File: config.mk
export PLATFORM = asap7
export DESIGN_NAME = axi_aw_arbiter
export DESIGN_NICKNAME = d
export VERILOG_FILES = /design/src/rtl/axi_ic_pkg.sv /design/src/rtl/axi_aw_arbiter_rr_pick.sv /design/src/rtl/axi_aw_arbiter.sv
export SDC_FILE = /design/constraint.sdc
export NUM_CORES = 1
export LEC_CHECK = 0
export BUFFER_PORTS_ARGS = -buffer_cell BUFx2_ASAP7_75t_R
export CAP_MARGIN = 20
export CELL_PAD_IN_SITES_DETAIL_PLACEMENT = 2
export CELL_PAD_IN_SITES_GLOBAL_PLACEMENT = 2
export CORE_ASPECT_RATIO = 1.2
export CORE_MARGIN = 0.5
export CORE_UTILIZATION = 30
export CORNER = TC
export DETAILED_ROUTE_END_ITERATION = 16
export PLACE_DENSITY = 0.84
export SYNTH_ARGS = -nofsm -noshare
export SYNTH_HDL_FRONTEND = slang
export SYNTH_SLANG_ARGS = --single-unit
File: constraint.sdc
# times in ps, capacitances in fF
create_clock -name i_clk -period 381 [get_ports i_clk]
set_input_delay 76.2 -clock i_clk [delete_from_list [all_inputs] [get_ports i_clk]]
set_output_delay 76.2 -clock i_clk [all_outputs]
set_load 1 [all_outputs]
File: src/rtl/axi_ic_pkg.sv
// Shared interconnect definitions: AXI field widths, index-width helper,
// AW payload layout and arbiter FSM states.
package axi_ic_pkg;

  localparam int unsigned AXI_LEN_W  = 8;
  localparam int unsigned AXI_ADDR_W = 32;
  localparam int unsigned AXI_ID_W   = 4;

  // Width needed to index n items; never below one bit.
  function automatic int unsigned idx_w(input int unsigned n);
    return (n < 2) ? 1 : $clog2(n);
  endfunction

  typedef struct packed {
    logic [AXI_ADDR_W-1:0] addr;
    logic [AXI_ID_W-1:0]   id;
    logic [AXI_LEN_W-1:0]  len;
  } aw_payload_t;

  typedef enum logic {ST_IDLE, ST_BUSY} arb_state_t;

endpackage

File: src/rtl/axi_aw_arbiter_rr_pick.sv
// Combinational round-robin selector: first set request at or above ptr,
// wrapping N-1 -> 0. Shared by the AW and AR arbiters.
module rr_pick
  import axi_ic_pkg::*;
#(
  parameter  int unsigned N = 4,
  localparam int unsigned W = idx_w(N)
) (
  input  logic [N-1:0] i_req,
  input  logic [W-1:0] i_ptr,
  output logic [N-1:0] o_gnt_onehot,
  output logic [W-1:0] o_gnt_idx,
  output logic         o_any
);

  localparam logic [W:0] NV = (W+1)'(N);

  logic [2*N-1:0] w_dbl;
  logic [N-1:0]   w_rot;
  logic [W-1:0]   w_off;
  logic [W:0]     w_sum;

  assign w_dbl = {i_req, i_req};
  assign w_rot = N'(w_dbl >> i_ptr);

  // Lowest set bit of the rotated vector is the offset from ptr.
  always_comb begin
    o_any = 1'b0;
    w_off = '0;
    for (int k = N - 1; k >= 0; k--) begin
      if (w_rot[k]) begin
        o_any = 1'b1;
        w_off = W'(k);
      end
    end
  end

  assign w_sum     = {1'b0, i_ptr} + {1'b0, w_off};
  assign o_gnt_idx = (w_sum >= NV) ? W'(w_sum - NV) : W'(w_sum);

  always_comb begin
    o_gnt_onehot = '0;
    for (int i = 0; i < N; i++) begin
      o_gnt_onehot[i] = o_any && (o_gnt_idx == W'(i));
    end
  end

endmodule

File: src/rtl/axi_aw_arbiter.sv
// N-master to 1-slave round-robin AW arbiter; registers the granted payload
// and pushes {master, awlen} to the W-routing order FIFO on slave handshake.
module axi_aw_arbiter
  import axi_ic_pkg::*;
#(
  parameter  int unsigned NM  = 4,
  parameter  int unsigned ADW = 32,
  parameter  int unsigned IDW = 4,
  localparam int unsigned MIW = idx_w(NM)
) (
  input  logic                     i_clk,
  input  logic                     i_resetn,
  input  logic [NM-1:0]            i_awvalid,
  input  logic [NM*ADW-1:0]        i_awaddr,
  input  logic [NM*IDW-1:0]        i_awid,
  input  logic [NM*AXI_LEN_W-1:0]  i_awlen,
  output logic [NM-1:0]            o_awready,
  output logic                     o_awvalid,
  output logic [ADW-1:0]           o_awaddr,
  output logic [IDW-1:0]           o_awid,
  output logic [AXI_LEN_W-1:0]     o_awlen,
  input  logic                     i_awready,
  output logic                     o_push,
  output logic [MIW+AXI_LEN_W-1:0] o_push_data,
  input  logic                     i_fifo_full
);

  arb_state_t           r_state;
  logic [MIW-1:0]       r_ptr;
  logic [MIW-1:0]       r_idx;

  logic [NM-1:0]        w_gnt_oh;
  logic [MIW-1:0]       w_gnt_idx;
  logic                 w_any;
  logic                 w_grant;
  logic [ADW-1:0]       w_sel_addr;
  logic [IDW-1:0]       w_sel_id;
  logic [AXI_LEN_W-1:0] w_sel_len;

  rr_pick #(.N(NM)) u_pick (
    .i_req        (i_awvalid),
    .i_ptr        (r_ptr),
    .o_gnt_onehot (w_gnt_oh),
    .o_gnt_idx    (w_gnt_idx),
    .o_any        (w_any)
  );

  // FIFO space is only checked here; nothing else pushes before our own push.
  assign w_grant   = i_resetn && (r_state == ST_IDLE) && w_any && !i_fifo_full;
  assign o_awready = w_grant ? w_gnt_oh : '0;

  assign o_push      = o_awvalid && i_awready;
  assign o_push_data = o_push ? {r_idx, o_awlen} : '0;

  always_comb begin
    w_sel_addr = '0;
    w_sel_id   = '0;
    w_sel_len  = '0;
    for (int m = 0; m < NM; m++) begin
      if (w_gnt_idx == MIW'(m)) begin
        w_sel_addr = i_awaddr[m*ADW +: ADW];
        w_sel_id   = i_awid[m*IDW +: IDW];
        w_sel_len  = i_awlen[m*AXI_LEN_W +: AXI_LEN_W];
      end
    end
  end

  always_ff @(posedge i_clk or negedge i_resetn) begin
    if (!i_resetn) begin
      r_state   <= ST_IDLE;
      r_ptr     <= '0;
      r_idx     <= '0;
      o_awvalid <= 1'b0;
      o_awaddr  <= '0;
      o_awid    <= '0;
      o_awlen   <= '0;
    end else begin
      case (r_state)
        ST_IDLE: begin
          if (w_grant) begin
            r_state   <= ST_BUSY;
            r_idx     <= w_gnt_idx;
            r_ptr     <= (w_gnt_idx == MIW'(NM - 1)) ? '0 : MIW'(w_gnt_idx + MIW'(1));
            o_awvalid <= 1'b1;
            o_awaddr  <= w_sel_addr;
            o_awid    <= w_sel_id;
            o_awlen   <= w_sel_len;
          end
        end
        ST_BUSY: begin
          if (i_awready) begin
            r_state   <= ST_IDLE;
            o_awvalid <= 1'b0;
          end
        end
      endcase
    end
  end

endmodule

Word-level counts from Yosys, hierarchy flattened
Index checks and enable logic that the tools add are counted.
{"block": "totals", "output_inout_bits": 60, "in_bits": 184, "ff_bits": 50, "elab_cells": 60}
{"block": "op_classes", "order_cmp": 1, "muxes": 30, "shift": 1, "reduce_logical": 12, "n_bitwise": 1, "n_addsub": 3, "n_eq_ne": 5}
{"cell": "two-way mux 32 bit", "n": 4}
{"cell": "two-way mux 8 bit", "n": 4}
{"cell": "two-way mux 4 bit", "n": 5}
{"cell": "two-way mux 2 bit", "n": 6}
{"cell": "two-way mux 10 bit", "n": 1}
{"cell": "logical AND 1 bit", "n": 8}
{"cell": "two-way mux 1 bit", "n": 8}
{"cell": ">> shifter 8 x 2 -> 4 bit", "n": 1}
{"cell": "== test 2 bit (second input constant)", "n": 2}
{"cell": "inequality test 2 bit (second input constant)", "n": 2}
{"cell": "case mux 1 bit (2 select lines)", "n": 2}
{"cell": "AND reduction 2 bit", "n": 2}
{"cell": "adder 2 x 2 -> 3 bit", "n": 1}
{"cell": ">= comparator 3 bit (second input constant)", "n": 1}
{"cell": "adder 2 x 1 -> 2 bit (second input constant)", "n": 1}
{"cell": "== test 2 x 1 -> 1 bit (second input constant)", "n": 1}
{"cell": "logical NOT 2 bit", "n": 1}
{"cell": "subtractor 2 x 1 -> 2 bit (second input constant)", "n": 1}
{"cell": "logical NOT 1 bit", "n": 1}
{"cell": "NOT 1 bit", "n": 1}

Longest topological paths before layout
Gate-level depths: netlist (run 1).
{"block": "depth", "word_depth": 13, "ltp_mapped": 8, "depth_no_buf": 5}

Modules after synthesis
From an unflattened synthesis (run 1), not the netlist that was laid out.
{"block": "unflattened", "hier_cells": 481, "area_unflattened_um2": 79.986}
{"mod": "axi_aw_arbiter", "seq_area_each_um2": 18.954, "n_inst": 1, "area_each_um2": 76.822, "cells_each": 448}
{"mod": "rr_pick", "seq_area_each_um2": 0.000, "n_inst": 1, "area_each_um2": 3.164, "cells_each": 33}

Worst setup path before layout (run 1)
OpenSTA, ideal clock, no wires.
{"block": "synth_timing", "kind": "in2out", "startpoint": "in i_awvalid[3]", "endpoint": "out o_awready[1]", "required_ps": 304.8, "path_buffers": 2, "path_stages": 7, "arrival_time_ps": 255.4, "path_slack_ps": 49.4, "cell_sequence": "BUFx6f OR4x1 NAND3x2 BUFx4f INVx2 AND2x2 AND2x2"}
{"block": "synth_via", "elab_chain_cells": 11, "word_cells_on_any_way": 18, "cone_classes": "2 x add/sub; 1 x order compare; 1 x eq/ne; 1 x shift; 10 x mux; 3 x reduce/logical"}
{"element": "from (decl)", "line": "axi_aw_arbiter.sv:13", "rtl": "input logic [NM-1:0] i_awvalid,"}
{"element": ">> shifter 8 x 2 -> 4 bit (*)", "line": "axi_aw_arbiter_rr_pick.sv:24", "rtl": "assign w_rot = N'(w_dbl >> i_ptr);"}
{"element": "two-way mux 2 bit (4 in series)", "line": "axi_aw_arbiter_rr_pick.sv:31", "rtl": "if (w_rot[k]) begin"}
{"element": "adder 2 x 2 -> 3 bit", "line": "axi_aw_arbiter_rr_pick.sv:38", "rtl": "assign w_sum = {1'b0, i_ptr} + {1'b0, w_off};"}
{"element": ">= comparator 3 bit / subtractor 2 x 1 -> 2 bit (equally long branches)", "line": "axi_aw_arbiter_rr_pick.sv:39", "rtl": "assign o_gnt_idx = (w_sum >= NV) ? W'(w_sum - NV) : W'(w_sum);"}
{"element": "two-way mux 2 bit", "line": "axi_aw_arbiter_rr_pick.sv:39"}
{"element": "== test 2 x 1 -> 1 bit", "line": "axi_aw_arbiter_rr_pick.sv:44", "rtl": "o_gnt_onehot[i] = o_any && (o_gnt_idx == W'(i));"}
{"element": "logical AND 1 bit", "line": "axi_aw_arbiter_rr_pick.sv:44"}
{"element": "two-way mux 4 bit (*)", "line": "axi_aw_arbiter.sv:50", "rtl": "assign o_awready = w_grant ? w_gnt_oh : '0;"}
{"element": "to (decl)", "line": "axi_aw_arbiter.sv:17", "rtl": "output logic [NM-1:0] o_awready,"}
Every way passes the cells marked *; elsewhere a longest branch is shown, timed or not.

Worst setup path after layout (run 1)
{"block": "layout_timing", "startpoint": "reg r_ptr[0]", "endpoint": "out o_awready[1]"}
{"block": "layout_via", "elab_chain_cells": 11, "word_cells_on_any_way": 18, "cone_classes": "2 x add/sub; 1 x order compare; 1 x eq/ne; 1 x shift; 10 x mux; 3 x reduce/logical"}
{"element": "from (decl)", "line": "axi_aw_arbiter.sv:29", "rtl": "logic [MIW-1:0] r_ptr;"}
{"element": "from (signal assigned)", "line": "axi_aw_arbiter.sv:83", "rtl": "r_ptr <= (w_gnt_idx == MIW'(NM - 1)) ? '0 : MIW'(w_gnt_idx + MIW'(1));"}
{"element": ">> shifter 8 x 2 -> 4 bit", "line": "axi_aw_arbiter_rr_pick.sv:24"}
{"element": "two-way mux 2 bit (4 in series)", "line": "axi_aw_arbiter_rr_pick.sv:31"}
{"element": "adder 2 x 2 -> 3 bit", "line": "axi_aw_arbiter_rr_pick.sv:38"}
{"element": ">= comparator 3 bit / subtractor 2 x 1 -> 2 bit (equally long branches)", "line": "axi_aw_arbiter_rr_pick.sv:39"}
{"element": "two-way mux 2 bit", "line": "axi_aw_arbiter_rr_pick.sv:39"}
{"element": "== test 2 x 1 -> 1 bit", "line": "axi_aw_arbiter_rr_pick.sv:44"}
{"element": "logical AND 1 bit", "line": "axi_aw_arbiter_rr_pick.sv:44"}
{"element": "two-way mux 4 bit (*)", "line": "axi_aw_arbiter.sv:50"}
Marks and branches as above.

==> results of run 1 <==
## final timing paths
| check | startpoint | end | slack, ps | depth (start not counted) |
|---|---|---|---|---|
| min in group asynchronous | i_resetn | r_state$_DFF_PN0_ | 57 | 2 |
| setup / recovery | r_ptr[0]$_DFFE_PN0P_ | o_awready[1] | 13 | 7 |
| max in group asynchronous | i_resetn | o_awaddr[13]$_DFFE_PN0P_ | 281 | 2 |
| hold reg to reg | r_state$_DFF_PN0_ | r_state$_DFF_PN0_ | 59 | 1 |
| setup reg to reg | r_ptr[0]$_DFFE_PN0P_ | o_awaddr[10]$_DFFE_PN0P_ | 69 | 8 |
| hold / removal | i_awaddr[39] | o_awaddr[7]$_DFFE_PN0P_ | 46 | 3 |
## layout by cell type, fill, tap and decap left out, types with 2 or more instances in the layout
cell type,n
BUFx2,243
AND4x1,89
OA21x2,65
INVx1,51
DFFASRHQNx1,50
TIEHIx1,50
AO221x1,46
NAND2x1,45
OA31x2,44
AND3x1,43
OR4x1,33
BUFx3,28
AO21x1,21
BUFx6f,9
AND2x2,6
BUFx4,5
INVx2,4
NOR2x1,4
OA211x2,4
AOI22x1,3
AOI21x1,3
OR3x1,2
OR2x2,2
OA22x2,2
INVx3,2
OAI21x1,2
AO22x1,2
OAI22x1,2
INVx4,2
## worst min-delay path: cells and delay by family
family	cells	cell delay, ps
AO/OA/AOI/OAI	2	37
buffers and inverters	1	15
## through the flow
| step | hold slack, ps | instance area (sq um) | cells | utilization | worst slack (ps) |
|---|---|---|---|---|---|
| 2_1_floorplan | 55.04 | 79.62 | 654 | - | 49.37 |
| 3_3_place_gp | 59.69 | 98.07 | 985 | 0.3832 | 23.27 |
| 3_5_place_dp | 60.34 | 98.07 | 985 | 0.3832 | 18.63 |
| 4_1_cts | 43.04 | 99.20 | 996 | 0.3877 | 2.132 |
| 5_1_grt | 41.75 | 99.48 | 999 | 0.3888 | 1.125 |
| 6_report | 46.36 | 99.48 | 999 | 0.3888 | 13.32 |
## layout make-up
cell class / instances / area share
multi-input combinational: 425 / 0.5004
timing repair buffer: 280 / 0.2159
sequential: 50 / 0.1905
tap: 130 / 0.03811
inverter: 56 / 0.02550
tie: 50 / 0.02198
clock buffer: 5 / 0.005130
clock inverter: 3 / 0.002492
## registers in the layout, summed over array words and instances, names as in the netlist
| signal | count |
|---|---|
| o_awaddr | 32 |
| o_awlen | 8 |
| o_awid | 4 |
| r_idx | 2 |
| r_ptr | 2 |
| o_awvalid | 1 |
| r_state | 1 |
## kinds of logic (layout without fill, tap and decap cells)
| logic type | count (synthesis) | in the layout | share of synthesized area |
|---|---|---|---|
| AOI/OAI and AO/OA | 197 | 197 | 0.3570 |
| and+or+nand+nor | 228 | 228 | 0.2855 |
| buffers and inverters | 129 | 344 | 0.1123 |
| DFF | 50 | 50 | 0.2446 |
| other | 1 | 50 | 0.0005645 |
## report_power, final
| part | switching (mW) | internal [mW] | total (mW) | leakage [nW] |
|---|---|---|---|---|
| registers | 0.0424 | 0.229 | 0.271 | 9.38 |
| clock network | 0.0583 | 0.0277 | 0.0861 | 0.878 |
| logic | 0.271 | 0.271 | 0.542 | 61.7 |
| total | 0.372 | 0.528 | 0.900 | 71.9 |
## per-layer routing
| metal | global-route usage | wire length (um) | up-vias |
|---|---|---|---|
| M6 | 0 | 0 | 2 |
| M7 | 0 | 0 | - |
| M2 | 0.2401 | 1037 | 4249 |
| M3 | 0.2311 | 1342 | 460 |
| M5 | 0.04331 | 182 | 2 |
| M4 | 0.02581 | 183 | 162 |
| M1 | - | - | 2803 |
## repair_timing
item,4_1_cts,5_1_grt
endpoints found under the hold margin,0,0
pin swaps,0,0
setup endpoints to repair,4,3
setup buffers,3,3
resized for setup,2,1
==> metrics.txt, run 1 <==
# TYPE chip_impl_metric gauge
chip_impl_info{name="tritoncts",value="done"} 1
chip_impl_info{name="critPathCaptureType",value="output port"} 1
chip_impl_metric{name="critical_path_buf_inv_count",unit=""} 3
chip_impl_metric{name="first_global_vias",unit=""} 7753
chip_impl_metric{name="layout_worst_path_cycle_share",unit=""} 0.9650
chip_impl_metric{name="synth_cell_type_count",unit=""} 34
chip_impl_metric{name="grt_max_degree",unit=""} 51
chip_impl_metric{name="hold_buffers",unit=""} 0
chip_impl_metric{name="routed_via_density",unit=""} 7.686
chip_impl_info{name="post_synth_main_area_contributors",value="DFFASRHQNx1, OA31x2, AND4x1"} 1
chip_impl_metric{name="detailed_place_hpwl",unit="um"} 1966
chip_impl_metric{name="syn2layout_area_growth",unit="%"} 28.40
chip_impl_metric{name="synth-seq-cells",unit=""} 50
chip_impl_metric{name="ir_drop",unit="mV"} 2.194
chip_impl_info{name="critPathLaunchType",value="flop"} 1
chip_impl_metric{name="floorplan.io_pins",unit=""} 244
chip_impl_metric{name="tritoncts.num_buffers",unit=""} 5
chip_impl_metric{name="die-area",unit="sq um"} 291.5
chip_impl_metric{name="power.density",unit="nW/um^2"} 9045
chip_impl_metric{name="tritoncts_num_sinks",unit=""} 50
chip_impl_metric{name="synth.cell_area",unit="sq um"} 77.48
chip_impl_info{name="timing.critical_path.mode_cell",value="AND2x2"} 1
chip_impl_info{name="yosys_most_used_dff",value="DFFASRHQNx1"} 1
chip_impl_metric{name="antenna_nets_post_route",unit=""} 0
chip_impl_metric{name="gp_routability_congestion",unit=""} 0.5566
chip_impl_info{name="yosysTopAreaCell",value="DFFASRHQNx1"} 1
chip_impl_info{name="synth_common_cells",value="AND4x1, OA21x2, INVx1"} 1
chip_impl_metric{name="clock_path_buffers",unit=""} 2
chip_impl_info{name="slowest_stage",value="DFFASRHQNx1"} 1
chip_impl_metric{name="worstPathMaxFanout",unit=""} 8
chip_impl_metric{name="dieHeight",unit="um"} 18.60
chip_impl_metric{name="route.detailed.wl_per_inst",unit="um"} 2.748
chip_impl_metric{name="synth_warnings",unit=""} 1
chip_impl_info{name="crit_path_leading_delay_family",value="buffers and inverters"} 1
chip_impl_metric{name="port_buffers",unit=""} 243
chip_impl_metric{name="setup-tns-final",unit="ps"} 0
chip_impl_info{name="cts_root_buf",value="BUFx4"} 1
chip_impl_metric{name="max_cap_violations",unit=""} 0
chip_impl_metric{name="via_total_after_detailed_routing",unit=""} 7678
chip_impl_metric{name="initial_utilization",unit=""} 0.3028
chip_impl_metric{name="wl",unit="um"} 2745
chip_impl_metric{name="global_route.overflow_total",unit=""} 0
chip_impl_metric{name="async_flop_share",unit=""} 1.000
chip_impl_info{name="crit_path_cell_chain",value="BUFx6f -> BUFx3 -> AOI22x1 -> OA222x2 -> AND2x2 -> AND2x2 -> BUFx2"} 1
chip_impl_info{name="hp-class",value="primary input to flop"} 1
chip_impl_metric{name="grt_first_pass_wirelength",unit="um"} 4076
chip_impl_metric{name="synthDominantCellAreaShare",unit=""} 0.2446
chip_impl_metric{name="syn_inst",unit=""} 605
chip_impl_metric{name="area_taken_by_multi_input_logic_gates",unit="sq um"} 49.78
chip_impl_metric{name="cts_htree_levels",unit=""} 2
chip_impl_metric{name="sequential_cell_area_fraction_in_the_yosys_report",unit=""} 0.2446
chip_impl_metric{name="die_w",unit="um"} 15.67
chip_impl_info{name="synthMostInstantiatedCell",value="AND4x1"} 1
chip_impl_metric{name="required",unit="ps"} 305
chip_impl_metric{name="fin_skew",unit="ps"} 3.577
chip_impl_metric{name="final-hold-violation-count",unit=""} 0
chip_impl_metric{name="groute.usage.overall",unit=""} 0.1114
chip_impl_metric{name="standard_cell_row_count",unit=""} 65
chip_impl_metric{name="drcViolationCount",unit=""} 0
chip_impl_metric{name="core_area",unit="sq um"} 255.9
chip_impl_metric{name="clkSlewWorstSetupHoldPaths",unit="ps"} 33
chip_impl_metric{name="leakagePower",unit="nW"} 71.95
chip_impl_metric{name="avgSynthCellArea",unit="sq um"} 0.1281
chip_impl_metric{name="layout-drive-gt1-share",unit=""} 0.4845
chip_impl_metric{name="maxSlewViolCount",unit=""} 0
chip_impl_metric{name="transition_time_at_the_pin_with_the_least_slew_margin",unit="ps"} 169.7
chip_impl_metric{name="detailedRoute.firstIterationViolations",unit=""} 248
chip_impl_metric{name="layout.filler_cells",unit=""} 1681
chip_impl_metric{name="sequential_cell_area",unit="sq um"} 18.95
chip_impl_metric{name="cp_max_stage_delay",unit="ps"} 65
chip_impl_metric{name="timing.final.crit_period",unit="ps"} 367.7
chip_impl_metric{name="worst-endpoint-arrival",unit="ps"} 291
chip_impl_metric{name="antennaDiodeCount",unit=""} 0
chip_impl_metric{name="clk_latency",unit="ps"} 61
chip_impl_info{name="run_status",value="complete, no violations"} 1
chip_impl_metric{name="timing.fmax",unit="MHz"} 2720
chip_impl_metric{name="timing.max_slew.rel_slack",unit=""} 0.4697
chip_impl_info{name="critical_path_class",value="flop to output port"} 1
chip_impl_info{name="unrepaired_setup_endpoints_after_global_routing",value="false"} 1
chip_impl_metric{name="finalSetupViolations",unit=""} 0
chip_impl_metric{name="drt_pre_antenna_iters",unit=""} 4
chip_impl_metric{name="p_total",unit="mW"} 0.8998
chip_impl_metric{name="final_net_count",unit=""} 1052
No activity file was read; power rests on OpenSTA's default activity.
==> run 2: changes to the inputs <==
Settings changed: CORE_UTILIZATION 30 to 31, PLACE_DENSITY 0.84 to 0.87.
==> metrics.txt, run 2 (synthesized netlist as in run 1, its figures left out) <==
# TYPE chip_impl_metric gauge
chip_impl_info{name="hp-class",value="primary input to flop"} 1
chip_impl_metric{name="clock_path_buffers",unit=""} 2
chip_impl_metric{name="groute.usage.overall",unit=""} 0.1138
chip_impl_metric{name="drcViolationCount",unit=""} 0
chip_impl_metric{name="worst-endpoint-arrival",unit="ps"} 295
chip_impl_metric{name="floorplan.io_pins",unit=""} 244
chip_impl_metric{name="final_net_count",unit=""} 1064
chip_impl_metric{name="layout-drive-gt1-share",unit=""} 0.4915
chip_impl_metric{name="max_cap_violations",unit=""} 0
chip_impl_metric{name="clk_latency",unit="ps"} 63
chip_impl_metric{name="p_switching",unit="mW"} 0.3709
chip_impl_info{name="run_status",value="complete, no violations"} 1
chip_impl_metric{name="timing.max_slew.rel_slack",unit=""} 0.4502
chip_impl_metric{name="m4_wirelength",unit="um"} 215
chip_impl_metric{name="seq_power_share",unit=""} 0.291
chip_impl_metric{name="layout.filler_cells",unit=""} 1634
chip_impl_info{name="critPathCaptureType",value="output port"} 1
chip_impl_metric{name="wl",unit="um"} 2737
chip_impl_metric{name="detailedRoute.firstIterationViolations",unit=""} 214
chip_impl_metric{name="layout_worst_path_cycle_share",unit=""} 0.9753
chip_impl_info{name="largest_register",value="o_awaddr"} 1
chip_impl_info{name="layout_commonest_cell",value="BUFx2"} 1
chip_impl_metric{name="clkSlewWorstSetupHoldPaths",unit="ps"} 32
chip_impl_metric{name="antennaDiodeCount",unit=""} 0
chip_impl_info{name="critPathLaunchType",value="flop"} 1
chip_impl_metric{name="largest_register_ff_count",unit=""} 32
chip_impl_metric{name="via_total_after_detailed_routing",unit=""} 7709
chip_impl_metric{name="dr_wl_m3",unit="um"} 1354
chip_impl_info{name="r2r-start",value="r_ptr[0]$_DFFE_PN0P_"} 1
chip_impl_metric{name="finalSetupViolations",unit=""} 0
chip_impl_metric{name="port_buffers",unit=""} 243
chip_impl_info{name="mostFrequentLayoutCells",value="BUFx2, AND4x1, OA21x2"} 1
chip_impl_metric{name="global_route.overflow_total",unit=""} 0
chip_impl_info{name="critical_path_class",value="flop to output port"} 1
chip_impl_info{name="biggest_regs",value="o_awaddr (32), o_awlen (8), o_awid (4)"} 1
chip_impl_metric{name="die-area",unit="sq um"} 282.7
chip_impl_metric{name="share_clk_of_total_power",unit=""} 0.113
chip_impl_metric{name="tritoncts.num_buffers",unit=""} 5
chip_impl_metric{name="setup-tns-final",unit="ps"} 0
chip_impl_metric{name="tritoncts_num_sinks",unit=""} 50
chip_impl_metric{name="power.share.switching",unit=""} 0.3967
chip_impl_metric{name="ir_drop",unit="mV"} 2.717
chip_impl_info{name="startpoint",value="r_ptr[1]$_DFFE_PN0P_"} 1
chip_impl_info{name="critical_path.reg2reg.endpoint",value="o_awaddr[19]$_DFFE_PN0P_"} 1
chip_impl_metric{name="dieHeight",unit="um"} 18.32
chip_impl_info{name="tritoncts",value="done"} 1
chip_impl_metric{name="intPower",unit="mW"} 0.5639
chip_impl_metric{name="syn2layout_area_growth",unit="%"} 30.41
chip_impl_metric{name="maxSlewViolCount",unit=""} 0
chip_impl_metric{name="die_w",unit="um"} 15.43
chip_impl_metric{name="grt_first_pass_wirelength",unit="um"} 4065
chip_impl_metric{name="combPwrFrac",unit=""} 0.596
chip_impl_metric{name="timing.fmax",unit="MHz"} 2691
chip_impl_metric{name="transition_time_at_the_pin_with_the_least_slew_margin",unit="ps"} 175.9
chip_impl_metric{name="dp_slack",unit="ps"} 17.25
chip_impl_metric{name="fin_skew",unit="ps"} 5.132
chip_impl_metric{name="worstPathMaxFanout",unit=""} 14
chip_impl_metric{name="first_global_vias",unit=""} 7794
chip_impl_metric{name="antenna_nets_post_route",unit=""} 0
chip_impl_metric{name="required",unit="ps"} 305
chip_impl_metric{name="drt_pre_antenna_iters",unit=""} 4
chip_impl_info{name="cts_root_buf",value="BUFx4"} 1
chip_impl_metric{name="gp_routability_congestion",unit=""} 0.5461
chip_impl_metric{name="timing.reg2reg.worst_path_depth",unit=""} 9
chip_impl_metric{name="cts_htree_levels",unit=""} 2
chip_impl_metric{name="detailed_place_hpwl",unit="um"} 2021
chip_impl_metric{name="core_area",unit="sq um"} 244.3
chip_impl_metric{name="route.detailed.wl_per_inst",unit="um"} 2.718
chip_impl_metric{name="initial_utilization",unit=""} 0.3171
chip_impl_info{name="crit_path_end",value="o_awready[1]"} 1
chip_impl_metric{name="final-hold-violation-count",unit=""} 0
chip_impl_metric{name="timing.final.crit_period",unit="ps"} 371.6
chip_impl_metric{name="routed_via_density",unit=""} 7.655
chip_impl_metric{name="grt_max_degree",unit=""} 51
chip_impl_metric{name="power.density",unit="nW/um^2"} 9252
chip_impl_metric{name="standard_cell_row_count",unit=""} 63
chip_impl_metric{name="hold_buffers",unit=""} 0
chip_impl_metric{name="r2r_setup_slack",unit="ps"} 38
chip_impl_metric{name="finalWorstSetupSlack",unit="ps"} 9.427
chip_impl_metric{name="detail_route.wirelength.m2",unit="um"} 973
chip_impl_metric{name="leakagePower",unit="nW"} 74.61
[run 2: power groups by stage]
stage | registers, mW | logic, mW | clock network (mW)
after CTS | 0.272 | 0.545 | 0.108
after global routing | 0.276 | 0.584 | 0.113
after global placement | 0.279 | 0.527 | 0
after detailed placement | 0.279 | 0.534 | 0
after floorplan | 0.271 | 0.389 | 0
final | 0.272 | 0.557 | 0.106
[run 2: area by class of cell]
cell class / instances / area, sq um / area share
timing repair buffer: 291 / 22.66 / 0.2242
multi-input combinational: 426 / 50.01 / 0.4950
clock buffer: 8 / 1.035 / 0.01025
inverter: 56 / 2.522 / 0.02496
tap: 126 / 3.674 / 0.03636
sequential: 50 / 18.95 / 0.1876
tie: 50 / 2.187 / 0.02165
[run 2: through the flow]
stage | cell area, sq um | cells | utilization | total power, mW | hold slack [ps]
2_1_floorplan | 79.62 | 654 | - | 0.6599 | 55.04
3_5_place_dp | 98.71 | 989 | 0.4040 | 0.8139 | 59.69
6_report | 101.0 | 1007 | 0.4135 | 0.9348 | 44.80
5_1_grt | 101.0 | 1007 | 0.4135 | 0.9727 | 42.10
4_1_cts | 100.1 | 999 | 0.4097 | 0.9259 | 42.75
3_3_place_gp | 98.71 | 989 | 0.4040 | 0.8060 | 59.83
[run 2: worst max-delay path, cell delays in order (launching register included)]
cell and delay, ps:
DFFASRHQNx1 73, BUFx6f 31, AO21x1 24, OA211x2 34
OA22x2 29, AND2x2 20, BUFx2 20
[run 2: routing by layer]
metal  global-route usage  vias to the layer above
M4                0.02997                      166
M5                0.05312                        2
M2                 0.2389                     4195
M1                      -                     2828
M3                 0.2331                      518
M7                      0                        -
M6                      0                        0
[run 2: how the worst min path moves through the flow]
| stage | startpoint | to | slack, ps | depth (start not counted) |
|---|---|---|---|---|
| global route | i_awid[6] | o_awid[2]$_DFFE_PN0P_ | 42 | 3 |
| detailed placement | o_awvalid$_DFFE_PN0P_ | o_awvalid$_DFFE_PN0P_ | 60 | 1 |
| floorplan | i_resetn | o_awaddr[0]$_DFFE_PN0P_ | 55 | 0 |
| CTS | i_awready | r_state$_DFF_PN0_ | 43 | 2 |
| global placement | o_awvalid$_DFFE_PN0P_ | o_awvalid$_DFFE_PN0P_ | 60 | 1 |
| finish | i_awready | r_state$_DFF_PN0_ | 45 | 2 |
[run 2: repair_timing]
action | CTS | global route
gates cloned | 0 | 2
setup buffers | 2 | 6
gates resized for setup | 4 | 3
pin swaps | 0 | 4
endpoints found under the setup margin | 4 | 4
hold endpoints to repair | 0 | 0
==> run 3: changes to the inputs <==
Settings changed: CORE_ASPECT_RATIO 1.2 to 1.25, CORE_UTILIZATION 31 to 28, PLACE_DENSITY 0.87 to 0.83.
Clock period 381 ps to 340 ps, I/O delays scaled along.
==> metrics.txt, run 3 (synthesized netlist as in run 1, its figures left out) <==
# TYPE chip_impl_metric gauge
chip_impl_metric{name="routed_via_density",unit=""} 7.572
chip_impl_metric{name="grt_max_degree",unit=""} 51
chip_impl_info{name="layout_commonest_cell",value="BUFx2"} 1
chip_impl_info{name="tritoncts",value="done"} 1
chip_impl_metric{name="via_total_after_detailed_routing",unit=""} 7769
chip_impl_metric{name="final_cells",unit=""} 1026
chip_impl_info{name="critPathCaptureType",value="output port"} 1
chip_impl_metric{name="maxSlewViolCount",unit=""} 0
chip_impl_info{name="run_status",value="complete, but fails checks"} 1
chip_impl_metric{name="grt_first_pass_wirelength",unit="um"} 4192
chip_impl_metric{name="tritoncts.num_buffers",unit=""} 5
chip_impl_metric{name="timing.final.crit_period",unit="ps"} 350.3
chip_impl_metric{name="required",unit="ps"} 272
chip_impl_metric{name="p_total",unit="mW"} 1.060
chip_impl_metric{name="global_route.overflow_total",unit=""} 0
chip_impl_metric{name="standard_cell_row_count",unit=""} 68
chip_impl_metric{name="core_area",unit="sq um"} 271.7
chip_impl_metric{name="finalSetupViolations",unit=""} 4
chip_impl_metric{name="transition_time_at_the_pin_with_the_least_slew_margin",unit="ps"} 168.9
chip_impl_info{name="unrepaired_setup_endpoints_after_global_routing",value="true"} 1
chip_impl_metric{name="max_cap_violations",unit=""} 0
chip_impl_metric{name="timing.max_slew.rel_slack",unit=""} 0.4721
chip_impl_metric{name="layout_worst_path_cycle_share",unit=""} 1.030
chip_impl_info{name="violations_in_the_final_reports",value="negative setup slack"} 1
chip_impl_metric{name="route.detailed.wl_per_inst",unit="um"} 2.782
chip_impl_metric{name="detailed_place_hpwl",unit="um"} 2077
chip_impl_metric{name="gp_routability_congestion",unit=""} 0.5420
chip_impl_metric{name="ir_drop",unit="mV"} 2.381
chip_impl_metric{name="layout.filler_cells",unit=""} 1752
chip_impl_metric{name="clkSlewWorstSetupHoldPaths",unit="ps"} 32
chip_impl_info{name="cts_root_buf",value="BUFx4"} 1
chip_impl_metric{name="dieHeight",unit="um"} 19.60
chip_impl_metric{name="port_buffers",unit=""} 243
chip_impl_metric{name="antenna_nets_post_route",unit=""} 0
chip_impl_metric{name="cts_htree_levels",unit=""} 2
chip_impl_metric{name="tritoncts_num_sinks",unit=""} 50
chip_impl_metric{name="die-area",unit="sq um"} 311.2
chip_impl_metric{name="leakagePower",unit="nW"} 76.85
chip_impl_metric{name="layout-drive-gt1-share",unit=""} 0.4989
chip_impl_metric{name="detailedRoute.firstIterationViolations",unit=""} 194
chip_impl_metric{name="placed_cells",unit=""} 1007
chip_impl_metric{name="drt_pre_antenna_iters",unit=""} 4
chip_impl_metric{name="drcViolationCount",unit=""} 0
chip_impl_metric{name="clock_path_buffers",unit=""} 2
chip_impl_metric{name="syn2layout_area_growth",unit="%"} 32.25
chip_impl_metric{name="largest_register_ff_count",unit=""} 32
chip_impl_metric{name="wl",unit="um"} 2854
chip_impl_metric{name="first_global_vias",unit=""} 7931
chip_impl_metric{name="finalWorstSetupSlack",unit="ps"} -10.34
chip_impl_info{name="mostFrequentLayoutCells",value="BUFx2, AND4x1, OA21x2"} 1
chip_impl_info{name="largest_register",value="o_awaddr"} 1
chip_impl_metric{name="fin_skew",unit="ps"} 4.285
chip_impl_metric{name="power.density",unit="nW/um^2"} 10350
chip_impl_metric{name="floorplan.io_pins",unit=""} 244
chip_impl_metric{name="worstPathMaxFanout",unit=""} 7
chip_impl_metric{name="worst_hold_slack",unit="ps"} 38.15
chip_impl_metric{name="groute.usage.overall",unit=""} 0.1087
chip_impl_info{name="critical_path_class",value="flop to output port"} 1
chip_impl_metric{name="die_w",unit="um"} 15.88
chip_impl_metric{name="antennaDiodeCount",unit=""} 0
chip_impl_metric{name="sequential_cell_area",unit="sq um"} 18.95
chip_impl_metric{name="initial_utilization",unit=""} 0.2852
chip_impl_metric{name="setup-tns-final",unit="ps"} -33.73
chip_impl_info{name="critPathLaunchType",value="flop"} 1
chip_impl_metric{name="final_net_count",unit=""} 1073
chip_impl_info{name="hp-class",value="primary input to flop"} 1
chip_impl_metric{name="worst-endpoint-arrival",unit="ps"} 282
chip_impl_info{name="biggest_regs",value="o_awaddr (32), o_awlen (8), o_awid (4)"} 1
chip_impl_metric{name="timing.fmax",unit="MHz"} 2854
chip_impl_metric{name="area_taken_by_multi_input_logic_gates",unit="sq um"} 49.88
chip_impl_metric{name="clk_latency",unit="ps"} 61
chip_impl_metric{name="final-hold-violation-count",unit=""} 0
-- run 3: cell count changes in the layout (fill, tap and decap cells not counted), sizes merged --
cell and change:
BUF +10, AND2 -1
-- run 3: cell type report --
cell class / instances / share of cell area
timing repair buffer: 301 / 0.2335
clock buffer: 8 / 0.009391
inverter: 56 / 0.02533
tap: 136 / 0.03870
tie: 50 / 0.02134
sequential: 50 / 0.1850
multi-input combinational: 425 / 0.4868
-- run 3: critical path, stage by stage, from the launching register on --
cell	delay, ps
DFFASRHQNx1	70
BUFx6f	27
AO21x1	22
OA211x2	34
OA22x2	31
AND2x4	21
BUFx6f	16
-- run 3: path summary, 6_finish.rpt --
check	slack (ps)	to	cells past startpoint	start
setup / recovery	-10	o_awready[1]	6	r_ptr[1]$_DFFE_PN0P_
hold / removal	38	o_awaddr[29]$_DFFE_PN0P_	3	i_awaddr[61]
setup reg to reg	14	o_awaddr[20]$_DFFE_PN0P_	8	r_ptr[0]$_DFFE_PN0P_
hold reg to reg	59	r_idx[1]$_DFFE_PN0P_	1	r_idx[1]$_DFFE_PN0P_
max in group asynchronous	249	r_idx[0]$_DFFE_PN0P_	2	i_resetn
min in group asynchronous	47	o_awlen[1]$_DFFE_PN0P_	2	i_resetn
-- run 3: per-layer routing --
metal,global-route usage,routed length (um)
M2,0.2281,1007
M3,0.2289,1436
M4,0.02094,207
M5,0.04983,202
M6,0,0
M7,0,0
-- run 3: power breakdown --
| group | total (mW) | switching, mW | internal (mW) |
|---|---|---|---|
| registers | 0.306 | 0.0488 | 0.257 |
| logic | 0.641 | 0.312 | 0.329 |
| clock network | 0.114 | 0.0619 | 0.0518 |
| total | 1.06 | 0.423 | 0.638 |
-- run 3: stage by stage --
stage          worst slack [ps]    util  instance area (sq um)
4_1_cts                  -11.12  0.3765                  102.3
3_3_place_gp              6.802  0.3685                  100.1
2_1_floorplan             24.77       -                  79.62
3_5_place_dp              3.766  0.3685                  100.1
5_1_grt                  -20.51  0.3772                  102.5
6_report                 -10.34  0.3772                  102.5
-- run 3: repair_timing --
action	4_1_cts	5_1_grt
setup endpoints to repair	4	6
gates resized for setup	11	5
pin swaps	5	0
setup buffers	9	1
hold buffers	0	0
cloned	1	0
